The PDK used here is IHP SG13G2 with a modified .lib file: the timing, capacitance and power values were changed, while the .lef, .gds and wire RC files are unchanged. All results below are for the modified .lib, and differ from what the original PDK gives.

### config.mk
export PLATFORM = ihp-sg13g2
export DESIGN_NAME = add_pipe
export DESIGN_NICKNAME = d
export VERILOG_FILES = /design/src/rtl/add_pipe_pkg.sv /design/src/rtl/add_slice.sv /design/src/rtl/add_pipe.sv
export SDC_FILE = /design/constraint.sdc
export NUM_CORES = 1
export LEC_CHECK = 0
export BUFFER_PORTS_ARGS = -buffer_cell sg13g2_buf_2
export CAP_MARGIN = 20
export CORE_ASPECT_RATIO = 1.5
export CORE_MARGIN = 20
export CORE_UTILIZATION = 55
export DETAILED_ROUTE_END_ITERATION = 7
export LIB_FILES = /design/modified/sg13g2_stdcell_typ_1p20V_25C.lib
export PLACE_DENSITY = 0.82
export SETUP_SLACK_MARGIN = 0.02
export SYNTH_ARGS = -nofsm -noshare
export SYNTH_HDL_FRONTEND = slang
export SYNTH_HIERARCHICAL = 1
export SYNTH_SLANG_ARGS = --single-unit
export TNS_END_PERCENT = 10
### constraint.sdc
create_clock -name clk -period 2.75 [get_ports clk]
set_input_delay 0.275 -clock clk [delete_from_list [all_inputs] [get_ports clk]]
set_output_delay 0.275 -clock clk [all_outputs]
set_load 0.01 [all_outputs]
### src/rtl/add_pipe_pkg.sv
// Shared defaults, ADD/SUB mode encoding and saturation limit helper for add_pipe.
package add_pipe_pkg;

    localparam int DEF_WIDTH  = 32;
    localparam int DEF_STAGES = 4;
    localparam int MAX_WIDTH  = 64;

    typedef enum logic {
        MODE_ADD = 1'b0,
        MODE_SUB = 1'b1
    } mode_e;

    // Saturation bound for a width-bit signed result: 0x80..0 when neg, else 0x7F..F.
    function automatic logic [MAX_WIDTH-1:0] sat_limit(input int width, input logic neg);
        logic [MAX_WIDTH-1:0] msb;
        msb = MAX_WIDTH'(1) << (width - 1);
        return neg ? msb : msb - MAX_WIDTH'(1);
    endfunction

endpackage

### src/rtl/add_slice.sv
// One SW-bit adder slice: sum, carry out and the signed-overflow term of its MSB.
module add_slice
    import add_pipe_pkg::*;
#(
    parameter int SW = 8
) (
    input  logic [SW-1:0] a,
    input  logic [SW-1:0] b,
    input  logic          cin,
    output logic [SW-1:0] sum,
    output logic          cout,
    output logic          ovf
);

    assign {cout, sum} = {1'b0, a} + {1'b0, b} + {{SW{1'b0}}, cin};
    assign ovf = (a[SW-1] == b[SW-1]) & (sum[SW-1] != a[SW-1]);

endmodule

### src/rtl/add_pipe.sv
// Carry-pipelined adder/subtractor, one WIDTH/STAGES-bit slice per stage, valid/ready handshake.
// Optional clamping of overflowed results is enabled by defining ADD_PIPE_SAT_EN.
module add_pipe
    import add_pipe_pkg::*;
#(
    parameter int WIDTH  = DEF_WIDTH,
    parameter int STAGES = DEF_STAGES
) (
    input  logic             clk,
    input  logic             rst_n,
    input  logic             in_valid,
    output logic             in_ready,
    input  logic [WIDTH-1:0] a,
    input  logic [WIDTH-1:0] b,
    input  logic             sub,
    output logic             out_valid,
    input  logic             out_ready,
    output logic [WIDTH-1:0] out,
    output logic             cout,
    output logic             ovf,
    output logic             zero
);

    localparam int SW = WIDTH / STAGES;

    logic adv;

    assign adv      = !out_valid | out_ready;
    assign in_ready = adv;

    for (genvar k = 0; k < STAGES; k++) begin : g_stage
        // Only the not-yet-added slices of b travel with the beat, so its width shrinks per stage.
        localparam int BW = WIDTH - k * SW;

        logic [WIDTH-1:0] m_i;  // result slices below k, operand-a slices from k upward
        logic [BW-1:0]    b_i;
        logic             c_i;
        logic             v_i;
        logic [WIDTH-1:0] m_o;
        logic [SW-1:0]    sum;
        logic             co;

        if (k == 0) begin : g_in
            assign m_i = a;
            assign b_i = (mode_e'(sub) == MODE_SUB) ? ~b : b;
            assign c_i = (mode_e'(sub) == MODE_SUB);
            assign v_i = in_valid;
        end else begin : g_in
            // stage k-1 -> stage k boundary
            always_ff @(posedge clk or negedge rst_n) begin
                if (!rst_n) begin
                    v_i <= 1'b0;
                end else if (adv) begin
                    v_i <= g_stage[k-1].v_i;
                end
            end

            always_ff @(posedge clk) begin
                if (adv) begin
                    m_i <= g_stage[k-1].m_o;
                    b_i <= g_stage[k-1].b_i[BW+SW-1:SW];
                    c_i <= g_stage[k-1].co;
                end
            end
        end

        always_comb begin
            m_o = m_i;
            m_o[k*SW +: SW] = sum;
        end

        if (k == STAGES - 1) begin : g_last
            logic             ov;
            logic [WIDTH-1:0] res;

            add_slice #(.SW(SW)) u_slice (
                .a    (m_i[k*SW +: SW]),
                .b    (b_i[SW-1:0]),
                .cin  (c_i),
                .sum  (sum),
                .cout (co),
                .ovf  (ov)
            );

`ifdef ADD_PIPE_SAT_EN
            assign res = ov ? WIDTH'(sat_limit(WIDTH, m_i[WIDTH-1])) : m_o;
`else
            assign res = m_o;
`endif

            // last stage -> output register boundary
            always_ff @(posedge clk or negedge rst_n) begin
                if (!rst_n) begin
                    out_valid <= 1'b0;
                    out       <= '0;
                    cout      <= 1'b0;
                    ovf       <= 1'b0;
                    zero      <= 1'b0;
                end else if (adv) begin
                    out_valid <= v_i;
                    out       <= res;
                    cout      <= co;
                    ovf       <= ov;
                    zero      <= (res == '0);
                end
            end
        end else begin : g_mid
            logic ov_unused;

            add_slice #(.SW(SW)) u_slice (
                .a    (m_i[k*SW +: SW]),
                .b    (b_i[SW-1:0]),
                .cin  (c_i),
                .sum  (sum),
                .cout (co),
                .ovf  (ov_unused)
            );
        end
    end

endmodule

### ihp-sg13g2_excerpts/config.mk
# From ihp-sg13g2/config.mk (excerpt)
# The design's config.mk overrides what is set with ?=.
export DONT_USE_CELLS += \
sg13g2_lgcp_1 \
sg13g2_sighold \
sg13g2_slgcp_1 \
sg13g2_dfrbp_2
export MIN_ROUTING_LAYER    ?= Metal2
export MAX_ROUTING_LAYER    ?= Metal5
### ihp-sg13g2_excerpts/tech.lef
# From ihp-sg13g2/lef/sg13g2_tech.lef (excerpt)
LAYER Metal2
  TYPE ROUTING ;
  DIRECTION VERTICAL ;
  PITCH 0.48 ;
  WIDTH 0.20 ;
END Metal2
LAYER Metal3
  TYPE ROUTING ;
  DIRECTION HORIZONTAL ;
  PITCH 0.42 ;
  WIDTH 0.20 ;
END Metal3
LAYER Metal4
  TYPE ROUTING ;
  DIRECTION VERTICAL ;
  PITCH 0.48 ;
  WIDTH 0.20 ;
END Metal4
LAYER Metal5
  TYPE ROUTING ;
  DIRECTION HORIZONTAL ;
  PITCH 0.42 ;
  WIDTH 0.20 ;
END Metal5
# From ihp-sg13g2/lef/sg13g2_stdcell.lef (excerpt)
SITE CoreSite
  CLASS CORE ;
  SIZE 0.48 BY 3.78 ;
END CoreSite
### ihp-sg13g2_excerpts/setRC.tcl
# From ihp-sg13g2/setRC.tcl (excerpt)
# Resistance in kohm and capacitance in pF, per um of wire. Final timing uses extracted values instead.
set_layer_rc -layer Metal2 -resistance 2.53519E-03 -capacitance 1.69121E-04
set_layer_rc -layer Metal3 -resistance 1.54329E-03 -capacitance 1.82832E-04
set_layer_rc -layer Metal4 -resistance 6.31424E-04 -capacitance 1.66454E-04
set_layer_rc -layer Metal5 -resistance 6.84051E-04 -capacitance 8.57431E-05
set_wire_rc -signal -resistance 2.07259E-03 -capacitance 1.73072E-04
set_wire_rc -clock -resistance 2.48603E-03 -capacitance 1.44812E-04
### ihp-sg13g2_excerpts/modified/cells.lib
/* modified .lib: these are not the original PDK's values */
/* An excerpt, not the whole library; the values are the modified ones that the flow read. Cells:
   for some kinds of gate, the type with the most total area after synthesis (run 1). Some cells of
   the worst setup path after synthesis (run 1) are included. Some of that path's arcs have their
   delay table, with only the index points near the path's slews and loads. Where several tables fit
   an arc's edges, the slowest sets its delay; tables that set no delay on this path are left out.
   The other tables are samples, cut to their first index points. Everything else is left out. */
/* /design/modified/sg13g2_stdcell_typ_1p20V_25C.lib (modified) */
library (sg13g2_stdcell_typ_1p20V_25C) {
  delay_model : table_lookup;
  capacitive_load_unit (1,pf);
  leakage_power_unit : "1pW";
  time_unit : "1ns";
  voltage_unit : "1V";
  input_threshold_pct_fall : 50;
  input_threshold_pct_rise : 50;
  nom_voltage : 1.2;
  output_threshold_pct_fall : 50;
  output_threshold_pct_rise : 50;
  slew_lower_threshold_pct_fall : 20;
  slew_lower_threshold_pct_rise : 20;
  slew_upper_threshold_pct_fall : 80;
  slew_upper_threshold_pct_rise : 80;
  power_lut_template (POWER_7x7ds1) {
    variable_1 : input_transition_time;
    variable_2 : total_output_net_capacitance;
  }
  lu_table_template (TIMING_DELAY_7x7ds1) {
    variable_1 : input_net_transition;
    variable_2 : total_output_net_capacitance;
  }
  power_lut_template (passive_POWER_7x1ds1) {
    variable_1 : input_transition_time;
  }
  cell (sg13g2_a21oi_1) {
    area : 9.072;
    cell_leakage_power : 135.083;
    pin (Y) {
      direction : "output";
      function : "!((A1*A2)+B1)";
      timing () {
        related_pin : "A2";
        timing_sense : negative_unate;
        timing_type : combinational;
        cell_fall (TIMING_DELAY_7x7ds1) {
          index_1 ("0.174, 0.3294");
          index_2 ("0.001, 0.0234, 0.039");
          values ( \
            "0.117978, 0.268221, 0.35483", \
            "0.151944, 0.337022, 0.433692" \
          );
        }
      }
    }
    pin (A1) {
      direction : "input";
      capacitance : 0.00244128;
    }
    pin (A2) {
      direction : "input";
      capacitance : 0.00247009;
    }
    pin (B1) {
      direction : "input";
      capacitance : 0.00233141;
    }
  }
  cell (sg13g2_a221oi_1) {
    area : 14.5152;
    pin (Y) {
      direction : "output";
      function : "!((A1*A2)+(B1*B2)+C1)";
      timing () {
        related_pin : "C1";
        timing_sense : negative_unate;
        timing_type : combinational;
        when : "(A1 * !A2 * !B1 * !B2)";
        cell_fall (TIMING_DELAY_7x7ds1) {
          index_1 ("0.0966, 0.174");
          index_2 ("0.001, 0.0234, 0.039");
          values ( \
            "0.0648068, 0.158907, 0.207227", \
            "0.0823673, 0.204173, 0.260737" \
          );
        }
      }
    }
    pin (A1) {
      direction : "input";
      capacitance : 0.00240291;
    }
    pin (A2) {
      direction : "input";
      capacitance : 0.002432;
    }
    pin (B1) {
      direction : "input";
      capacitance : 0.00236887;
    }
    pin (B2) {
      direction : "input";
      capacitance : 0.00244668;
    }
    pin (C1) {
      direction : "input";
      capacitance : 0.00231328;
    }
  }
  cell (sg13g2_and3_1) {
    area : 12.7008;
    cell_leakage_power : 137.862;
    pin (X) {
      direction : "output";
      function : "(A*B*C)";
      timing () {
        related_pin : "A";
        timing_sense : positive_unate;
        timing_type : combinational;
        cell_rise (TIMING_DELAY_7x7ds1) {
          index_1 ("0.0186, 0.0966");
          index_2 ("0.001, 0.0234, 0.039");
          values ( \
            "0.102486, 0.188679, 0.238797", \
            "0.138738, 0.225513, 0.275959" \
          );
        }
      }
    }
    pin (A) {
      direction : "input";
      capacitance : 0.00233286;
    }
    pin (B) {
      direction : "input";
      capacitance : 0.00231326;
    }
    pin (C) {
      direction : "input";
      capacitance : 0.00232068;
    }
  }
  cell (sg13g2_buf_1) {
    area : 7.2576;
    pin (X) {
      direction : "output";
      function : "A";
      timing () {
        related_pin : "A";
        timing_sense : positive_unate;
        timing_type : combinational;
        cell_rise (TIMING_DELAY_7x7ds1) {
          index_1 ("0.0186, 0.0966");
          index_2 ("0.001, 0.0234");
          values ( \
            "0.0412517, 0.0957114", \
            "0.0688687, 0.123859" \
          );
        }
      }
    }
    pin (A) {
      direction : "input";
      capacitance : 0.00248973;
    }
  }
  cell (sg13g2_buf_8) {
    area : 23.5872;
    cell_leakage_power : 893.57;
    pin (X) {
      direction : "output";
      function : "A";
    }
    pin (A) {
      direction : "input";
      capacitance : 0.00942236;
    }
  }
  cell (sg13g2_dfrbpq_1) {
    area : 48.9888;
    cell_leakage_power : 832.141;
    pin (Q) {
      direction : "output";
      function : "IQ";
      timing () {
        related_pin : "CLK";
        timing_sense : non_unate;
        timing_type : rising_edge;
        cell_rise (TIMING_DELAY_7x7ds1) {
          index_1 ("0.0186, 0.0966");
          index_2 ("0.001, 0.0234");
          values ( \
            "0.201642, 0.285807", \
            "0.250109, 0.335016" \
          );
        }
      }
    }
    pin (CLK) {
      direction : "input";
      capacitance : 0.00321283;
      internal_power () {
        rise_power (passive_POWER_7x1ds1) {
          index_1 ("0.0186, 0.0966, 0.174");
          values ( \
            "0.0130352, 0.0125794, 0.0126105" \
          );
        }
      }
    }
    pin (D) {
      direction : "input";
      capacitance : 0.00164676;
    }
    pin (RESET_B) {
      direction : "input";
      capacitance : 0.00590053;
    }
    ff (IQ,IQN) {
      clear : "RESET_B'";
      clocked_on : "CLK";
      next_state : "D";
    }
  }
  cell (sg13g2_inv_1) {
    area : 5.4432;
    cell_leakage_power : 63.0032;
    pin (Y) {
      direction : "output";
      function : "!(A)";
      timing () {
        related_pin : "A";
        timing_sense : negative_unate;
        timing_type : combinational;
        cell_rise (TIMING_DELAY_7x7ds1) {
          index_1 ("0.0186, 0.0966, 0.174");
          index_2 ("0.001, 0.0234");
          values ( \
            "0.0180969, 0.0747093", \
            "0.0350534, 0.112094", \
            "0.0435242, 0.141706" \
          );
        }
      }
    }
    pin (A) {
      direction : "input";
      capacitance : 0.0025807;
    }
  }
  cell (sg13g2_mux2_1) {
    area : 18.144;
    cell_leakage_power : 187.218;
    pin (X) {
      direction : "output";
      function : "(!S*A0)+(S*A1)";
      timing () {
        related_pin : "A1";
        timing_sense : positive_unate;
        timing_type : combinational;
        cell_fall (TIMING_DELAY_7x7ds1) {
          index_1 ("0.0186, 0.0966");
          index_2 ("0.001, 0.0234, 0.039");
          values ( \
            "0.131911, 0.233604, 0.284628", \
            "0.174998, 0.278034, 0.329323" \
          );
        }
      }
      internal_power () {
        related_pin : "S";
        rise_power (POWER_7x7ds1) {
          index_1 ("0.0186, 0.0966");
          index_2 ("0.001, 0.0234");
          values ( \
            "0.00789679, 0.00822791", \
            "0.00781732, 0.00813166" \
          );
        }
      }
    }
    pin (A0) {
      direction : "input";
      capacitance : 0.00325324;
    }
    pin (A1) {
      direction : "input";
      capacitance : 0.00337499;
    }
    pin (S) {
      direction : "input";
      capacitance : 0.00590886;
    }
  }
  cell (sg13g2_nand2_1) {
    area : 7.2576;
    cell_leakage_power : 60.9342;
    pin (Y) {
      direction : "output";
      function : "!(A*B)";
      timing () {
        related_pin : "A";
        timing_sense : negative_unate;
        timing_type : combinational;
        cell_rise (TIMING_DELAY_7x7ds1) {
          index_1 ("0.0186, 0.0966, 0.174");
          index_2 ("0.001, 0.0234");
          values ( \
            "0.0286247, 0.109444", \
            "0.0550691, 0.163186", \
            "0.0682659, 0.205768" \
          );
        }
      }
    }
    pin (A) {
      direction : "input";
      capacitance : 0.00328996;
    }
    pin (B) {
      direction : "input";
      capacitance : 0.00339506;
    }
  }
  cell (sg13g2_nor3_1) {
    area : 9.072;
    pin (Y) {
      direction : "output";
      function : "!(A+B+C)";
      timing () {
        related_pin : "B";
        timing_sense : negative_unate;
        timing_type : combinational;
        cell_rise (TIMING_DELAY_7x7ds1) {
          index_1 ("0.0186, 0.0966");
          index_2 ("0.001, 0.0234, 0.039");
          values ( \
            "0.0955806, 0.362021, 0.545285", \
            "0.129287, 0.400518, 0.584275" \
          );
        }
      }
    }
    pin (A) {
      direction : "input";
      capacitance : 0.00270988;
    }
    pin (B) {
      direction : "input";
      capacitance : 0.00272003;
    }
    pin (C) {
      direction : "input";
      capacitance : 0.00260888;
    }
  }
  cell (sg13g2_nor4_2) {
    area : 21.7728;
    cell_leakage_power : 173.595;
    pin (Y) {
      direction : "output";
      function : "!(A+B+C+D)";
    }
    pin (A) {
      direction : "input";
      capacitance : 0.00518299;
    }
    pin (B) {
      direction : "input";
      capacitance : 0.00514544;
    }
    pin (C) {
      direction : "input";
      capacitance : 0.00510485;
    }
    pin (D) {
      direction : "input";
      capacitance : 0.00498057;
    }
  }
  cell (sg13g2_o21ai_1) {
    area : 9.072;
    cell_leakage_power : 131.706;
    pin (Y) {
      direction : "output";
      function : "!((A1+A2)*B1)";
      timing () {
        related_pin : "A1";
        timing_sense : negative_unate;
        timing_type : combinational;
        cell_rise (TIMING_DELAY_7x7ds1) {
          index_1 ("0.0186, 0.0966, 0.174");
          index_2 ("0.001, 0.0234, 0.039");
          values ( \
            "0.0481259, 0.161011, 0.238308", \
            "0.0686508, 0.184343, 0.261844", \
            "0.0819965, 0.204311, 0.282095" \
          );
        }
      }
    }
    pin (A1) {
      direction : "input";
      capacitance : 0.00343898;
    }
    pin (A2) {
      direction : "input";
      capacitance : 0.00340741;
    }
    pin (B1) {
      direction : "input";
      capacitance : 0.00327382;
    }
  }
  cell (sg13g2_or2_1) {
    area : 9.072;
    cell_leakage_power : 144.768;
    pin (X) {
      direction : "output";
      function : "(A+B)";
      timing () {
        related_pin : "A";
        timing_sense : positive_unate;
        timing_type : combinational;
        cell_rise (TIMING_DELAY_7x7ds1) {
          index_1 ("0.0186, 0.0966");
          index_2 ("0.001, 0.0234, 0.039");
          values ( \
            "0.057494, 0.124788, 0.169089", \
            "0.095401, 0.163229, 0.207584" \
          );
        }
      }
    }
    pin (A) {
      direction : "input";
      capacitance : 0.00209844;
    }
    pin (B) {
      direction : "input";
      capacitance : 0.00195255;
    }
  }
  cell (sg13g2_tiehi) {
    area : 7.2576;
    cell_leakage_power : 80.1312;
    pin (L_HI) {
      direction : "output";
      function : "1";
    }
  }
  cell (sg13g2_xnor2_1) {
    area : 14.5152;
    cell_leakage_power : 294.098;
    pin (Y) {
      direction : "output";
      function : "!(A^B)";
      timing () {
        related_pin : "A";
        timing_sense : non_unate;
        timing_type : combinational;
        cell_fall (TIMING_DELAY_7x7ds1) {
          index_1 ("0.0966, 0.174");
          index_2 ("0.001, 0.0234");
          values ( \
            "0.0756134, 0.176922", \
            "0.094023, 0.208159" \
          );
        }
      }
      internal_power () {
        related_pin : "B";
        rise_power (POWER_7x7ds1) {
          index_1 ("0.0186, 0.0966");
          index_2 ("0.001, 0.0234, 0.039");
          values ( \
            "0.00684101, 0.00681258, 0.00665737", \
            "0.00655102, 0.0066866, 0.00665366" \
          );
        }
      }
    }
    pin (A) {
      direction : "input";
      capacitance : 0.00646506;
    }
    pin (B) {
      direction : "input";
      capacitance : 0.00585156;
    }
  }
}
The following results are with the modified .lib, not the original.
After elaboration in Yosys (flattened, before gate mapping)
Cells that the tools add are included.

Memories: 0. Bits in read-only memories: 0. Output and inout bits: 37. Bits in writable memories: 0. Latch bits: 0. Logic and storage cells: 33. Register bits: 186. Input port bits: 69.

Eq/ne operators: 2. Bitwise operators: 3. Reduce and logical (&&, ||, !) cells: 2. Multiplexer cells: 1. Div/mod/pow operators: 0. Multipliers: 0. Shift-type cells: 0. Order comparisons: 0. Add/subtract/negate cells: 8.

Operators by type and width (count): $add 8x8->9 (4); $add 9x1->9 (4); $logic_not 32->1 (1); $mux 32 (1); $not 32->32 (1); $and 1x1->1 (1); $eq 1x1->1 (1); $logic_not 1->1 (1); $ne 1x1->1 (1); $or 1x1->1 (1).

Logic depth before layout (Yosys ltp)
Gate-level depths: netlist (run 1).

Word-level depth: 4. Gate-level depth with buffers: 9. Gate-level depth less buffers: 9.

By module
Netlist (run 1), hierarchy kept.

By module, submodules not included: add_pipe (times used 1, area each 13593.5 µm², sequential area each 9111.9 µm², cells an instance 470); add_slice (times used 4, area each 705.7 µm², sequential area each 0.0 µm², cells an instance 66).

Least setup slack after synthesis (run 1)
Ideal clock, no wire load.

Kind: in2reg. From: input port sub. To: register g_stage[1].m_i[4]. Library setup time: 0.163 ns. Cell stages on the path: 9. Arrival: 1.642 ns. Setup slack: 0.945 ns. Required time: 2.587 ns. Buffers on the path: 2. Cell sequence: buf_1 -> buf_2 -> xor2_1 -> a21oi_1 -> nor3_1 -> a221oi_1 -> nor4_2 -> xnor2_1 -> mux2_1.

Word-level cells in the longest chain between the ends: 3.

Ends and longest elaborated chain: from (decl) (RTL line add_pipe.sv:15) `input logic sub,`; $mux 32 (RTL line add_pipe.sv:45) `assign b_i = (mode_e'(sub) == MODE_SUB) ? ~b : b;`; via g_stage[0].b_i[0] (RTL line add_pipe.sv:36) `logic [BW-1:0] b_i;`; $add 8x8->9 (RTL line add_slice.sv:15) `assign {cout, sum} = {1'b0, a} + {1'b0, b} + {{SW{1'b0}}, cin};`; $add 9x1->9 (RTL line add_slice.sv:15); via g_stage[0].sum[4] (RTL line add_pipe.sv:40) `logic [SW-1:0] sum;`; to (signal assigned) (RTL line add_pipe.sv:60) `m_i <= g_stage[k-1].m_o;`; to (decl) (RTL line add_pipe.sv:35) `logic [WIDTH-1:0] m_i;`.

The timed path passes the listed nets, and every way through them passes these cells. A chain may end at the register's enable or synchronous reset.

Worst setup path after layout (run 1)
From: register g_stage[3].b_i[0]. To: register zero.

Word-level cells in the longest chain between the ends: 3.

Ends and longest elaborated chain: from (decl) (RTL line add_pipe.sv:36); from (signal assigned) (RTL line add_pipe.sv:61) `b_i <= g_stage[k-1].b_i[BW+SW-1:SW];`; $add 8x8->9 (RTL line add_slice.sv:15); $add 9x1->9 (RTL line add_slice.sv:15); via g_stage[3].sum[4] (RTL line add_pipe.sv:40); $logic_not 32->1 (RTL line add_pipe.sv:104) `zero <= (res == '0);`; to (signal assigned) (RTL line add_pipe.sv:104); to (decl) (RTL line add_pipe.sv:21) `output logic zero`.

The timed path passes the listed nets, and every way through them passes these cells.

The excerpt's cells in the synthesized netlist (run 1)
Instances and area: dfrbpq_1 (count 186, area 9111.9 µm²); mux2_1 (count 163, area 2957.5 µm²); xnor2_1 (count 76, area 1103.2 µm²); o21ai_1 (count 52, area 471.7 µm²); buf_8 (count 14, area 330.2 µm²); nand2_1 (count 36, area 261.3 µm²); nor4_2 (count 12, area 261.3 µm²); a21oi_1 (count 24, area 217.7 µm²); a221oi_1 (count 12, area 174.2 µm²); inv_1 (count 28, area 152.4 µm²); or2_1 (count 16, area 145.2 µm²); nor3_1 (count 8, area 72.6 µm²); and3_1 (count 4, area 50.8 µm²); buf_1 (count 3, area 21.8 µm²); tiehi (count 1, area 7.3 µm²); types not in the excerpt (13) (count 99, area 1077.5 µm²); total (count 734, area 16416.4 µm²).

Cell delays on the worst setup path before layout (run 1)
Ideal clock, no wire load.

Kind: in2reg. Input arrival: 0.2750 ns.

Arcs: buf_1 (timing arc A -> X, transitions rise -> rise, slew at the input 0.0000 ns, load 0.0210 pF, arc delay 0.0831 ns); buf_2 (timing arc A -> X, transitions rise -> rise, slew at the input 0.0779 ns, load 0.0659 pF, arc delay 0.1512 ns); xor2_1 (timing arc A -> X, transitions rise -> rise, slew at the input 0.1185 ns, load 0.0235 pF, arc delay 0.2445 ns); a21oi_1 (timing arc A2 -> Y, transitions rise -> fall, slew at the input 0.2178 ns, load 0.0027 pF, arc delay 0.1399 ns); nor3_1 (timing arc B -> Y, transitions fall -> rise, slew at the input 0.0785 ns, load 0.0048 pF, arc delay 0.1667 ns); a221oi_1 (timing arc C1 -> Y, transitions rise -> fall, slew at the input 0.1405 ns, load 0.0052 pF, arc delay 0.0952 ns); nor4_2 (timing arc B -> Y, transitions fall -> rise, slew at the input 0.1195 ns, load 0.0065 pF, arc delay 0.2278 ns); xnor2_1 (timing arc A -> Y, transitions rise -> fall, slew at the input 0.1670 ns, load 0.0033 pF, arc delay 0.1041 ns); mux2_1 (timing arc A1 -> X, transitions fall -> fall, slew at the input 0.0534 ns, load 0.0017 pF, arc delay 0.1542 ns).

Arrival: 1.6417 ns. Required time: 2.5870 ns. Setup slack: 0.9453 ns.

The following results are with the modified .lib, not the original.
==> impl.org, run 1 <==
** Outcome
- The run finished, with violations left.
- The checks that failed: fanout limit.

** Floorplan
- Total core area :: 29100 um^2
- The die covers 45400 um^2.
- The initial utilization of the core area, before any placement, comes to 56.1%.
- Die outline width :: 181 um
- Top-level port count :: 106
- Tap cell count :: 0
- Die extent in y :: 251 um
- After floorplanning, the core was divided into 55 placement rows.

** Cells and area
- Of the cells placed in the final design, the portion with a size suffix greater than 1 is 16.7%.
- Post-route insts no fill :: 1054
- Footprint of the multi-input gates :: 6600 um^2
- The library cell used most frequently in the layout, excluding fill and tap cells, is sg13g2_dfrbpq_1.
- 0 antenna diodes ended up in the layout.
- In the final layout, flip-flops and latches occupy 9110 um^2.
- For this run, the share of the core covered by cells in the final layout is 67.9%.
- Commonest non-fill, non-tap cells in the layout :: sg13g2_dfrbpq_1, sg13g2_mux2_1, sg13g2_tiehi
- Counting the fill cells in the layout gives 1303.
- After routing the design area is 19800 um^2.
- Compared with the post-synthesis result, the final layout area differs by 21.2%.
- Layout Nets :: 1119

** CTS
- Clock insertion delay at the later pin of the skew report :: 0.31 ns
- Clock tree from TritonCTS :: built
- Register clock-pin slew on the reported worst setup and hold paths :: 0.02 ns
- Number of H-tree levels :: 5
- The root buffer cell chosen for the clock tree is sg13g2_buf_8.
- For this design, the CTS-stage hold fixing added 0 buffers.
- For this design, the sink count on the clock tree is 186.
- The longest clock path from root to sink contains 3 buffers.
- Gates resized during post-CTS repair numbered 0.
- Cts bufs inserted :: 49
- Post-CTS setup-driven buffer insertion count :: 0

** Timing
- RSZ-0062 raised after global routing :: no
- Pins over their fanout limit :: 1
- Hold violation total from the final report :: 0
- At the pin with the least slew margin, the transition time is 0.345 ns.
- # setup viols final :: 0
- Count of final max-slew check failures :: 0
- Between clock sinks in the finished design, the worst skew comes to 0.00836 ns.
- Setup total negative slack :: 0 ns
- For the finished layout, the period the worst path requires is 2.04 ns.
- Highest Clock Rate :: 0.490 GHz
- Of the available clock period, the critical path in the final layout requires 74.2%.
- The worst pin sits at a relative slew slack of 86.2%.
- After layout, the worst setup slack is 0.709 ns.

** Worst setup path
- Worst path arrival time :: 2.19 ns
- Required time of the critical path :: 2.90 ns
- Max FO, Critical Path :: 8
- Worst setup path class :: flip-flop to flip-flop
- The worst setup path is launched from a flip-flop.
- Kind of end point of the critical path :: flip-flop

** Pwr
- Worst IR drop on VDD :: 8180 uV
- PwrDens :: 594 nW/um^2
- The analysis attributes to cell leakage a power of 994 nW.

** Detailed routing
- Wire segments on Metal3 add up to 10200 um in the final route.
- Once detail routing completed, the nets flagged for antenna violations numbered 0.
- The first routing iteration left 278 violations.
- Detailed-route vias per instance :: 5.41
- Number of vias after detailed routing :: 5698
- Number of detailed-routing iterations run before antenna repair :: 4
- DR DRC count :: 0
- Summed over all nets, wire length on Metal4 after detailed routing comes to 300 um.
- Dividing the detail-routed wire length by the instance count gives 24.2 um.
- Metal2 wire length :: 15000 um
- Routed WL :: 25500 um

** Global routing
- Total track usage :: 7.65%
- The total overflow left after global routing is 0.
- Number of antenna violations at the first check in global routing :: 0
- Wire length of the first global-routing pass :: 39700 um
- Vias in the first global route :: 5929
- Maximum number of pins on one net before global-route repair :: 17

** Synthesis
- After synthesis the cells add up to 16300 um^2.
- The average instance in the mapped netlist occupies 22.4 um^2.
- Synthesis warning total :: 7
- Syn Inst Count :: 728

** Placement
- DP Worst Slack :: 0.751 ns
- Buffers placed on the I/O ports in this run total 105.
- Cell area after placement :: 18200 um^2
- Including well taps, the total number of placed cells is 999.
- The congestion estimate from routability-driven global placement came to 0.532.
- Detailed placement ended at an HPWL of 19700 um.

** Flow run
- Max-cap violation count :: 0

** Hold path
- The tightest min-delay check is of the primary input to flip-flop type.
flip-flops by register name, indices dropped and copies added, names as in the netlist:
register / count
g_stage.m_i: 96
g_stage.b_i: 48
out: 32
g_stage.c_i: 3
g_stage.v_i: 3
cout: 1
out_valid: 1
ovf: 1
zero: 1
per-stage QoR:
stage          power (mW)  hold slack, ns
6_report             11.8           0.157
4_1_cts              11.8           0.142
5_1_grt              12.3           0.135
3_5_place_dp         9.68           0.341
2_1_floorplan        8.94           0.325
3_3_place_gp         9.56           0.335
routing by layer:
| metal | up-vias | global-route usage [%] | share of wire [%] |
|---|---|---|---|
| Metal5 | - | 0 | 0 |
| Metal4 | 0 | 0 | 1.2 |
| Metal1 | 3200 | - | - |
| Metal3 | 62 | 10.9 | 40 |
| Metal2 | 2436 | 21.0 | 59 |
path summary, 6_finish.rpt:
path | start | end | slack, ns | cells after the start
max | g_stage[3].b_i[0] | zero | 0.71 | 9
min reg2reg | g_stage[1].b_i[11] | g_stage[1].b_i[11] | 0.35 | 2
max reg2reg | g_stage[3].b_i[0] | zero | 0.71 | 9
max in group asynchronous | rst_n | out[4] | 1.95 | 4
min in group asynchronous | rst_n | out[30] | 0.22 | 1
min | b[18] | g_stage[1].b_i[10] | 0.16 | 3
cell type report:
cell class,instances,area share (%)
tie cells,147,5.39
inverters,29,0.806
clock buffers,55,7.87
repair buffers,153,6.58
flip-flops and latches,186,46.0
multi-input cells,484,33.3
worst max-delay path, cell delays in order, from the launching register on:
cell,delay [ns]
sg13g2_dfrbpq_1,0.33
sg13g2_a21oi_1,0.14
sg13g2_nor3_1,0.22
sg13g2_a221oi_1,0.11
sg13g2_nor4_2,0.25
sg13g2_xnor2_1,0.14
sg13g2_nor4_2,0.19
sg13g2_nand4_1,0.22
sg13g2_nor3_2,0.15
sg13g2_a21o_1,0.12
power by group:
part / internal (mW) / switching, mW
Clock: 1.22 / 0.903
Combinational: 1.39 / 1.27
Sequential: 6.29 / 0.692
Total: 8.90 / 2.86
No activity file was read; power rests on OpenSTA's default activity.
==> inputs of run 2 (changes only) <==
--- a/config.mk
+++ b/config.mk
@@ -9,7 +9,7 @@
 export CAP_MARGIN = 20
 export CORE_ASPECT_RATIO = 1.5
 export CORE_MARGIN = 20
-export CORE_UTILIZATION = 55
+export CORE_UTILIZATION = 53
 export DETAILED_ROUTE_END_ITERATION = 7
 export LIB_FILES = /design/modified/sg13g2_stdcell_typ_1p20V_25C.lib
 export PLACE_DENSITY = 0.82
==> constraint.sdc (replaced) <==
create_clock -name clk -period 1.7 [get_ports clk]
set_input_delay 0.17 -clock clk [delete_from_list [all_inputs] [get_ports clk]]
set_output_delay 0.17 -clock clk [all_outputs]
set_load 0.01 [all_outputs]
The following results are with the modified .lib, not the original.
==> run 2 against run 1 <==
Compared with the run above:
- fmax decreased by 1.7%
- largest power group unchanged
- critical endpoint unchanged
- critical path depth rose by 2
- flip-flop and latch count stayed put
- the flow finishes with violations (fanout limit, setup timing)
- first-iteration DRC count rose by 30%
==> impl.org, run 2 (synthesis results as in run 1) <==
** Worst setup path
- Worst path arrival time :: 2.23 ns (+0.04 ns)
- In this run the critical register-to-register path is launched from g_stage[3].m_i[25].
- The signal on the critical path passes through a22oi_1 > a221oi_1 > o21ai_1 > buf_2 > buf_1 > o21ai_1 > xnor2_1 > nor4_2 > nand4_1 > nor3_2 > a21o_1.
- For this design, the slowest cell found on the critical path is sg13g2_a221oi_1.
- The biggest fanout along the worst timing path was 3 (-5).
- In this run the critical register-to-register path is captured at zero.
- The worst setup path is of the flip-flop to flip-flop kind.
- STA classifies the critical path endpoint as a flip-flop.
- Family with the most delay on the worst path :: compound AO/OA/AOI/OAI gates
- The path depth of the worst reg2reg path is 11 (+2).
- The flop-to-flop setup slack came to -0.38 ns (-1.09 ns).
- The worst setup path is launched from a flip-flop.
- CP dominant cell by count :: sg13g2_o21ai_1
- The number of buffer and inverter instances along the worst setup path came to 2 (+2).
- Required time of the critical path :: 1.85 ns (-1.05 ns)
- The largest incremental delay on the critical path was 0.31 ns (-0.02 ns).

** Placement
- Placer Congestion :: 0.515 (-3.2%)
- The number of buffer cells added on primary ports came to 105 (unchanged).
- The cell total after placement came to 1037 (+3.8%).
- The HPWL reported at the end of detailed placement is 20400 um (+3.4%).
- DP Worst Slack :: -0.202 ns (-0.953 ns)

** Timing
- Clk_skew :: 0.0105 ns (+0.00218 ns)
- Crit share post-route :: 122% (+48 points)
- The worst-case setup margin in the final layout was -0.376 ns (-1.09 ns).
- Setup repair after global routing could not meet its margin everywhere.
- The number of hold-slack violations in the final timing report was 0 (unchanged).
- The final setup violation count came to 4 (+4).
- The max-slew headroom at the worst pin came to 88.4% (+2.2 points).
- Highest Clock Rate :: 0.482 GHz (-1.7%)
- The max-fanout violation count was 1 (unchanged).
- The transition time of the tightest slew-check pin is 0.290 ns (-0.0544 ns).
- Setup total negative slack :: -0.824 ns (-0.824 ns)
- Count of final max-slew check failures :: 0 (unchanged)
- The final critical delay including setup and external delays is 2.08 ns (+0.0356 ns).

** CTS
- The clock tree buffer depth came to 3 (unchanged).
- Clock insertion delay at the later pin of the skew report :: 0.31 ns (about the same)
- Clock Tree Root :: sg13g2_buf_8
- The number of buffers created by CTS is 49 (unchanged).
- Number of H-tree levels :: 5 (unchanged)
- The clock-pin slew on the worst setup and hold paths is 0.02 ns (about the same).
- Clock tree from TritonCTS :: built
- The hold buffer count at CTS came to 0 (unchanged).
- The number of sinks driven by the clock tree came to 186 (unchanged).

** Detailed routing
- Count of routing violations after the opening detailed-route iteration :: 362 (+30%)
- DR DRC count :: 0 (unchanged)
- Remaining antenna violation count :: 0 (unchanged)
- Detailed-route vias per instance :: 5.49 (+1.6%)
- Number of detailed-routing iterations run before antenna repair :: 4 (unchanged)
- Routed WL :: 27700 um (+8.4%)
- The via count of the routed design is 6235 (+9.4%).
- The wire length per cell came to 24.4 um (+0.67%).

** Cells and area
- Largest registers :: g_stage.m_i (96), g_stage.b_i (48), out (32)
- Most frequent standard cell in the layout excluding fill and tap cells :: sg13g2_dfrbpq_1
- The number of diodes is 0 (unchanged).
- The fraction of final layout cells with drive strength greater than 1 was 18.8% (+2.1 points).
- Flip-flop count of the largest register, all copies and words added :: 96 (unchanged)
- Fin util :: 67.9% (about the same)
- Post-route insts no fill :: 1135 (+7.7%)
- Synth-to-layout area growth :: 25.8%
- In the layout the commonest cells are sg13g2_dfrbpq_1, sg13g2_mux2_1, sg13g2_tiehi.
- Ranked by flip-flop count, first place goes to g_stage.m_i.
- The final-stage net count came to 1199 (+7.1%).
- Fill cell count :: 1326 (+1.8%)

** Global routing
- The aggregate global-route resource usage came to 7.79% (+0.14 points).
- Global route overflow :: 0 (unchanged)
- Vias in the first global route :: 6287 (+6.0%)
- Number of antenna violations at the first check in global routing :: 0 (unchanged)
- Maximum number of pins on one net before global-route repair :: 17 (unchanged)
- Wire length of the first global-routing pass :: 42100 um (+5.9%)

** Floorplan
- Die extent in y :: 255 um (+1.6%)
- The tap cell instance count came to 0 (unchanged).
- Top-level port count :: 106 (unchanged)
- The cell row count is 56 (+1.8%).
- Initial standard-cell utilization of the core :: 54.0% (-2.1 points)
- The die footprint came to 46800 um^2 (+3.0%).
- The die extent in x is 183 um (+1.5%).
- The area of the core was 30300 um^2 (+3.9%).

** Outcome
- The flow ran to the end, but the final reports show violations.
- Violated checks :: fanout limit, setup timing

** Pwr
- Leakage power :: 1040 nW (+5.1%)
- Sequential power share :: 56.2% (-3.1 points)
- The part of the total power dissipated in combinational logic is 26.6% (+4.0 points).
- The maximum vdd drop is 11800 uV (+44%).
- The clock network fraction of design power is 17.2% (-0.8 points).
- PwrDens :: 974 nW/um^2 (+64%)
- Net switching power :: 5.12 mW (+79%)
- The switching share of power was 25.5% (+1.2 points).
- The internal power is 14.9 mW (+68%).

** Hold path
- Worst Min Path Start :: b[24]
- Class of the tightest hold or removal check :: primary input to flip-flop
- The path with the worst hold slack has its endpoint at g_stage[1].b_i[16].
- The number of cells traversed by the worst hold path came to 3 (unchanged).

** Flow run
- The max-cap check violation count is 0 (unchanged).
## run 2: cell count changes in the layout (fill, tap and decap cells not counted), sizes merged
| cell | delta |
|---|---|
| buf | +81 |
## run 2: final cells by class
class / count / area, um^2 / area share [%]
Inverter: 29 / 160 / 0.776
Multi-Input combinational cell: 484 / 6620 / 32.2
Clock buffer: 56 / 1570 / 7.61
Tie cell: 147 / 1070 / 5.19
Sequential cell: 186 / 9120 / 44.4
Timing Repair Buffer: 233 / 2030 / 9.87
## run 2: how the worst max path moves through the flow
| stage | start | endpoint | slack (ns) | cells past startpoint |
|---|---|---|---|---|
| 2_1_floorplan | g_stage[3].m_i[25] | zero | 0.01 | 9 |
| 3_3_place_gp | g_stage[3].m_i[25] | zero | -0.08 | 9 |
| 3_5_place_dp | g_stage[3].m_i[25] | zero | -0.20 | 9 |
| 4_1_cts | g_stage[3].m_i[25] | zero | -0.06 | 10 |
| 5_1_grt | g_stage[3].m_i[25] | zero | -0.43 | 11 |
| 6_report | g_stage[3].m_i[25] | zero | -0.38 | 11 |
## run 2: tightest hold or removal path: stages
cell            delay [ns]
sg13g2_buf_2          0.05
sg13g2_xnor2_1        0.06
sg13g2_o21ai_1        0.04
## run 2: what timing repair did
| item | 4_1_cts | 5_1_grt |
|---|---|---|
| pin swaps | 9 | 19 |
| endpoints found under the hold margin | 0 | 0 |
| endpoints found under the setup margin | 1 | 3 |
| gates resized for setup | 6 | 18 |
| setup buffers | 33 | 19 |
| gates cloned | 0 | 0 |
## run 2: power groups by stage
stage                     Sequential, mW  Clock, mW  Combinational, mW
after floorplan                     11.1          0               3.42
after global placement              11.3          0               4.45
after detailed placement            11.3          0               4.58
after CTS                           11.3       3.49               4.92
after global routing                11.5       3.67               5.86
final                               11.3       3.44               5.32
## run 2: per-stage QoR
step | hold WS, ns | instance area [um^2] | power, mW
2_1_floorplan | 0.295 | 17400 | 14.5
3_3_place_gp | 0.338 | 18600 | 15.7
3_5_place_dp | 0.345 | 18600 | 15.9
4_1_cts | 0.0311 | 20400 | 19.7
5_1_grt | 0.0262 | 20600 | 21.0
6_report | 0.0532 | 20600 | 20.0
## run 2: routing by layer
metal   vias to the layer above  wire [um]  track usage (%)
Metal1                     3363          -                -
Metal2                     2718      15700             20.9
Metal3                      154      11100             11.2
Metal5                        -          0                0
Metal4                        0        910            0.172
==> inputs of run 3 (changes only) <==
--- a/config.mk
+++ b/config.mk
@@ -5,14 +5,14 @@
 export SDC_FILE = /design/constraint.sdc
 export NUM_CORES = 1
 export LEC_CHECK = 0
+export ABC_CLOCK_PERIOD_IN_PS = 1700
 export BUFFER_PORTS_ARGS = -buffer_cell sg13g2_buf_2
 export CAP_MARGIN = 20
 export CORE_ASPECT_RATIO = 1.5
-export CORE_MARGIN = 20
 export CORE_UTILIZATION = 53
 export DETAILED_ROUTE_END_ITERATION = 7
 export LIB_FILES = /design/modified/sg13g2_stdcell_typ_1p20V_25C.lib
-export PLACE_DENSITY = 0.82
+export PLACE_DENSITY = 0.87
 export SETUP_SLACK_MARGIN = 0.02
 export SYNTH_ARGS = -nofsm -noshare
 export SYNTH_HDL_FRONTEND = slang
The following results are with the modified .lib, not the original.
==> run 3 against run 2 <==
Compared with the run above:
- the flow still finishes with violations (fanout limit, setup timing)
- first-iteration DRC count decreased by 22%
- worst setup slack better by 0.29 ns
- worst hold slack worse by 0.0012 ns
- cell count is 3.4% lower
- via count down 3.8%
- critical path type unchanged
- critical endpoint unchanged
- largest power group unchanged
- highest routed layer unchanged
==> impl.org, run 3 (synthesis results as in run 1) <==
** Floorplan
- The number of top-level pins is 106 (unchanged).
- The starting utilization of the core area is 54.0% (unchanged).
- The area of the core came to 30300 um^2 (unchanged).
- The die extent in x is 178 um (-2.7%).
- Standard-cell row count :: 56 (unchanged)
- The y dimension of the die came to 250 um (-2.0%).
- Overall die area :: 44600 um^2 (-4.6%)
- Tap cell count :: 0 (unchanged)

** Global routing
- Number of antenna violations at the first check in global routing :: 0 (unchanged)
- The first-pass GRT wire length is 41300 um (-1.8%).
- The maximum number of pins on one net before global-route repair was 17 (unchanged).
- The via count of the first global-routing pass was 6220 (-1.1%).
- The aggregate global-route resource usage came to 8.12% (+0.33 points).
- The global route total overflow is 0 (unchanged).

** CTS
- The number of levels the H-tree was split into was 5 (unchanged).
- Clock insertion delay at the later pin of the skew report :: 0.31 ns (about the same)
- Quantity of hold-fixing buffers added after cts :: 0 (unchanged)
- The clock tree buffer depth was 3 (unchanged).
- Clock Tree Root :: sg13g2_buf_8
- TritonCTS built the clock tree.
- The number of sinks driven by the clock tree came to 186 (unchanged).
- Register clock-pin slew on the reported worst setup and hold paths :: 0.02 ns (about the same)
- The number of buffers created by CTS came to 49 (unchanged).

** Worst setup path
- Worst setup path class :: flip-flop to flip-flop
- Setup slack of the worst register-to-register path :: -0.08 ns (+0.29 ns)
- The kind of cell with the highest combined delay along the critical path is simple AND/OR/NAND/NOR gates.
- The worst setup path is captured at a flip-flop.
- The slowest stage of the critical path belongs to the cell sg13g2_dfrbpq_2.
- The worst endpoint data arrival time is 1.95 ns (-0.28 ns).
- The critical path goes through a21oi_1 > nor3_2 > a221oi_1 > nor4_2 > xnor2_1 > nor4_2 > nand4_1 > nor3_2 > a21o_1.
- Max FO, Critical Path :: 5 (+2)
- Buffers and inverters on the worst path :: 0 (-2)
- The worst register-to-register path ends at zero.
- The count of cell instances traversed by the critical path was 9 (-2).
- CP Launch Type :: flip-flop
- The worst register-to-register path begins at g_stage[3].b_i[0].
- The most critical setup path has its startpoint at g_stage[3].b_i[0].
- Worst path max stage delay :: 0.26 ns (-0.05 ns)
- Termination of the worst setup path :: zero
- The data required time at the worst endpoint is 1.86 ns (about the same).
- Worst Reg-to-Reg Cells :: 9 (-2)

** Placement
- Detailed placement HPWL :: 20500 um (+0.90%)
- The cell total after placement is 1032 (-0.48%).
- Quantity of I/O buffers inserted on ports :: 105 (unchanged)
- DP Worst Slack :: -0.201 ns (+0.00140 ns)
- Placer Congestion :: 0.497 (-3.5%)

** Outcome
- Status :: finished with violations
- The checks that failed: fanout limit, setup timing.

** Cells and area
- Ratio of cells with drive above 1 in the final layout :: 17.8% (-0.97 points)
- ANT cells :: 0 (unchanged)
- Post-route insts no fill :: 1096 (-3.4%)
- Most frequent standard cell in the layout excluding fill and tap cells :: sg13g2_dfrbpq_1
- Register with the most flip-flops :: g_stage.m_i
- Synth-to-layout area growth :: 23.4%
- The top cell types in the final layout, fill and taps aside, are sg13g2_dfrbpq_1, sg13g2_mux2_1, sg13g2_tiehi.
- Largest registers :: g_stage.m_i (96), g_stage.b_i (48), out (32)
- The flip-flop count of the largest register after layout came to 96 (unchanged).
- The final-stage net count came to 1160 (-3.3%).

** Hold path
- The path class of the tightest hold or removal check is primary input to flip-flop.
- The number of cells traversed by the worst hold path came to 3 (unchanged).

** Detailed routing
- Number of detailed-routing iterations run before antenna repair :: 5 (+1)
- Metal2 wire length :: 15300 um (-2.3%)
- The Metal3 wire length was 10400 um (-6.5%).
- The post-detailed-route DRC marker count was 0 (unchanged).
- The wire length per cell is 24.1 um (-1.1%).
- The detailed-route vias per instance came to 5.47 (-0.39%).
- The via count of the routed design is 5997 (-3.8%).
- The post-detailed-routing wire length was 26400 um (-4.5%).
- The wire length on Metal4 is 758 um (-17%).
- The DRC violation total after the first TritonRoute iteration was 282 (-22%).
- The remaining number of nets flagged by the antenna check after routing is 0 (unchanged).

** Timing
- Setup total negative slack :: -0.0850 ns (+0.739 ns)
- Count of final max-slew check failures :: 0 (unchanged)
- Slew margin rel. :: 86.6% (-1.9 points)
- Setup repair after global routing could not meet its margin everywhere.
- The post-route clock skew came to 0.0100 ns (-0.000512 ns).
- Hold violation total from the final report :: 0 (unchanged)
- The achievable clock frequency came to 0.560 GHz (+16%).
- Fin crit period :: 1.78 ns (-0.291 ns)
- The share of the cycle needed by the critical path after routing was 105% (-17 points).
- The final setup violation count was 1 (-3).
- Pins over their fanout limit :: 1 (unchanged)
- Actual slew at the worst max-slew pin :: 0.337 ns (+0.0466 ns)
- The worst-case setup margin in the final layout is -0.0850 ns (+0.291 ns).

** Pwr
- The total power consumption of the routed design is 19.4 mW (-3.3%).
- Worst IR drop on VDD :: 10700 uV (-9.0%)
- Leakage power :: 1070 nW (+2.1%)
- PwrDens :: 962 nW/um^2 (-1.3%)

** Flow run
- The max-cap check violation count came to 0 (unchanged).
[run 3: worst min path at each step]
stage                                  start                 end  slack, ns
after floorplan                        rst_n                cout       0.30
after global placement    g_stage[1].b_i[20]  g_stage[1].b_i[20]       0.34
after detailed placement  g_stage[1].b_i[23]  g_stage[1].b_i[23]       0.34
after CTS                              b[12]   g_stage[1].b_i[4]       0.03
after global routing                   b[27]  g_stage[1].b_i[19]       0.03
final                                  b[27]  g_stage[1].b_i[19]       0.05
[run 3: timing repair]
item,4_1_cts,5_1_grt
resized for setup,6,2
setup buffers,6,2
endpoints found under the setup margin,1,1
gates cloned,0,0
pin swaps,10,6
hold endpoints to repair,0,0
[run 3: area by class of cell]
cell class / instances / area (um^2)
multi-input combinational: 484 / 6620
sequential: 186 / 9120
clock buffer: 56 / 1570
fill: 1365 / 10100
inverter: 29 / 160
tie: 147 / 1070
timing repair buffer: 194 / 1630
[run 3: tightest hold or removal path: stages]
cell and delay (ns):
sg13g2_buf_2 0.05, sg13g2_xnor2_1 0.07, sg13g2_o21ai_1 0.04
[run 3: metrics by stage]
| stage | hold WS [ns] | util [%] | cell area (um^2) |
|---|---|---|---|
| floorplan | 0.295 | - | 17400 |
| global placement | 0.337 | 61.1 | 18500 |
| detailed placement | 0.343 | 61.1 | 18500 |
| CTS | 0.0324 | 66.5 | 20100 |
| global route | 0.0330 | 66.6 | 20200 |
| finish | 0.0520 | 66.6 | 20200 |
[run 3: per-layer routing]
| layer | share of wire [%] | vias up | global-route usage, % |
|---|---|---|---|
| Metal1 | - | 3304 | - |
| Metal2 | 58 | 2562 | 21.9 |
| Metal3 | 39 | 131 | 11.4 |
| Metal4 | 2.9 | 0 | 0.249 |
| Metal5 | 0 | - | 0 |
[run 3: power by group]
part | internal (mW) | switching (mW)
logic | 2.41 | 2.28
clock network | 1.98 | 1.46
registers | 10.2 | 1.08
total | 14.6 | 4.82
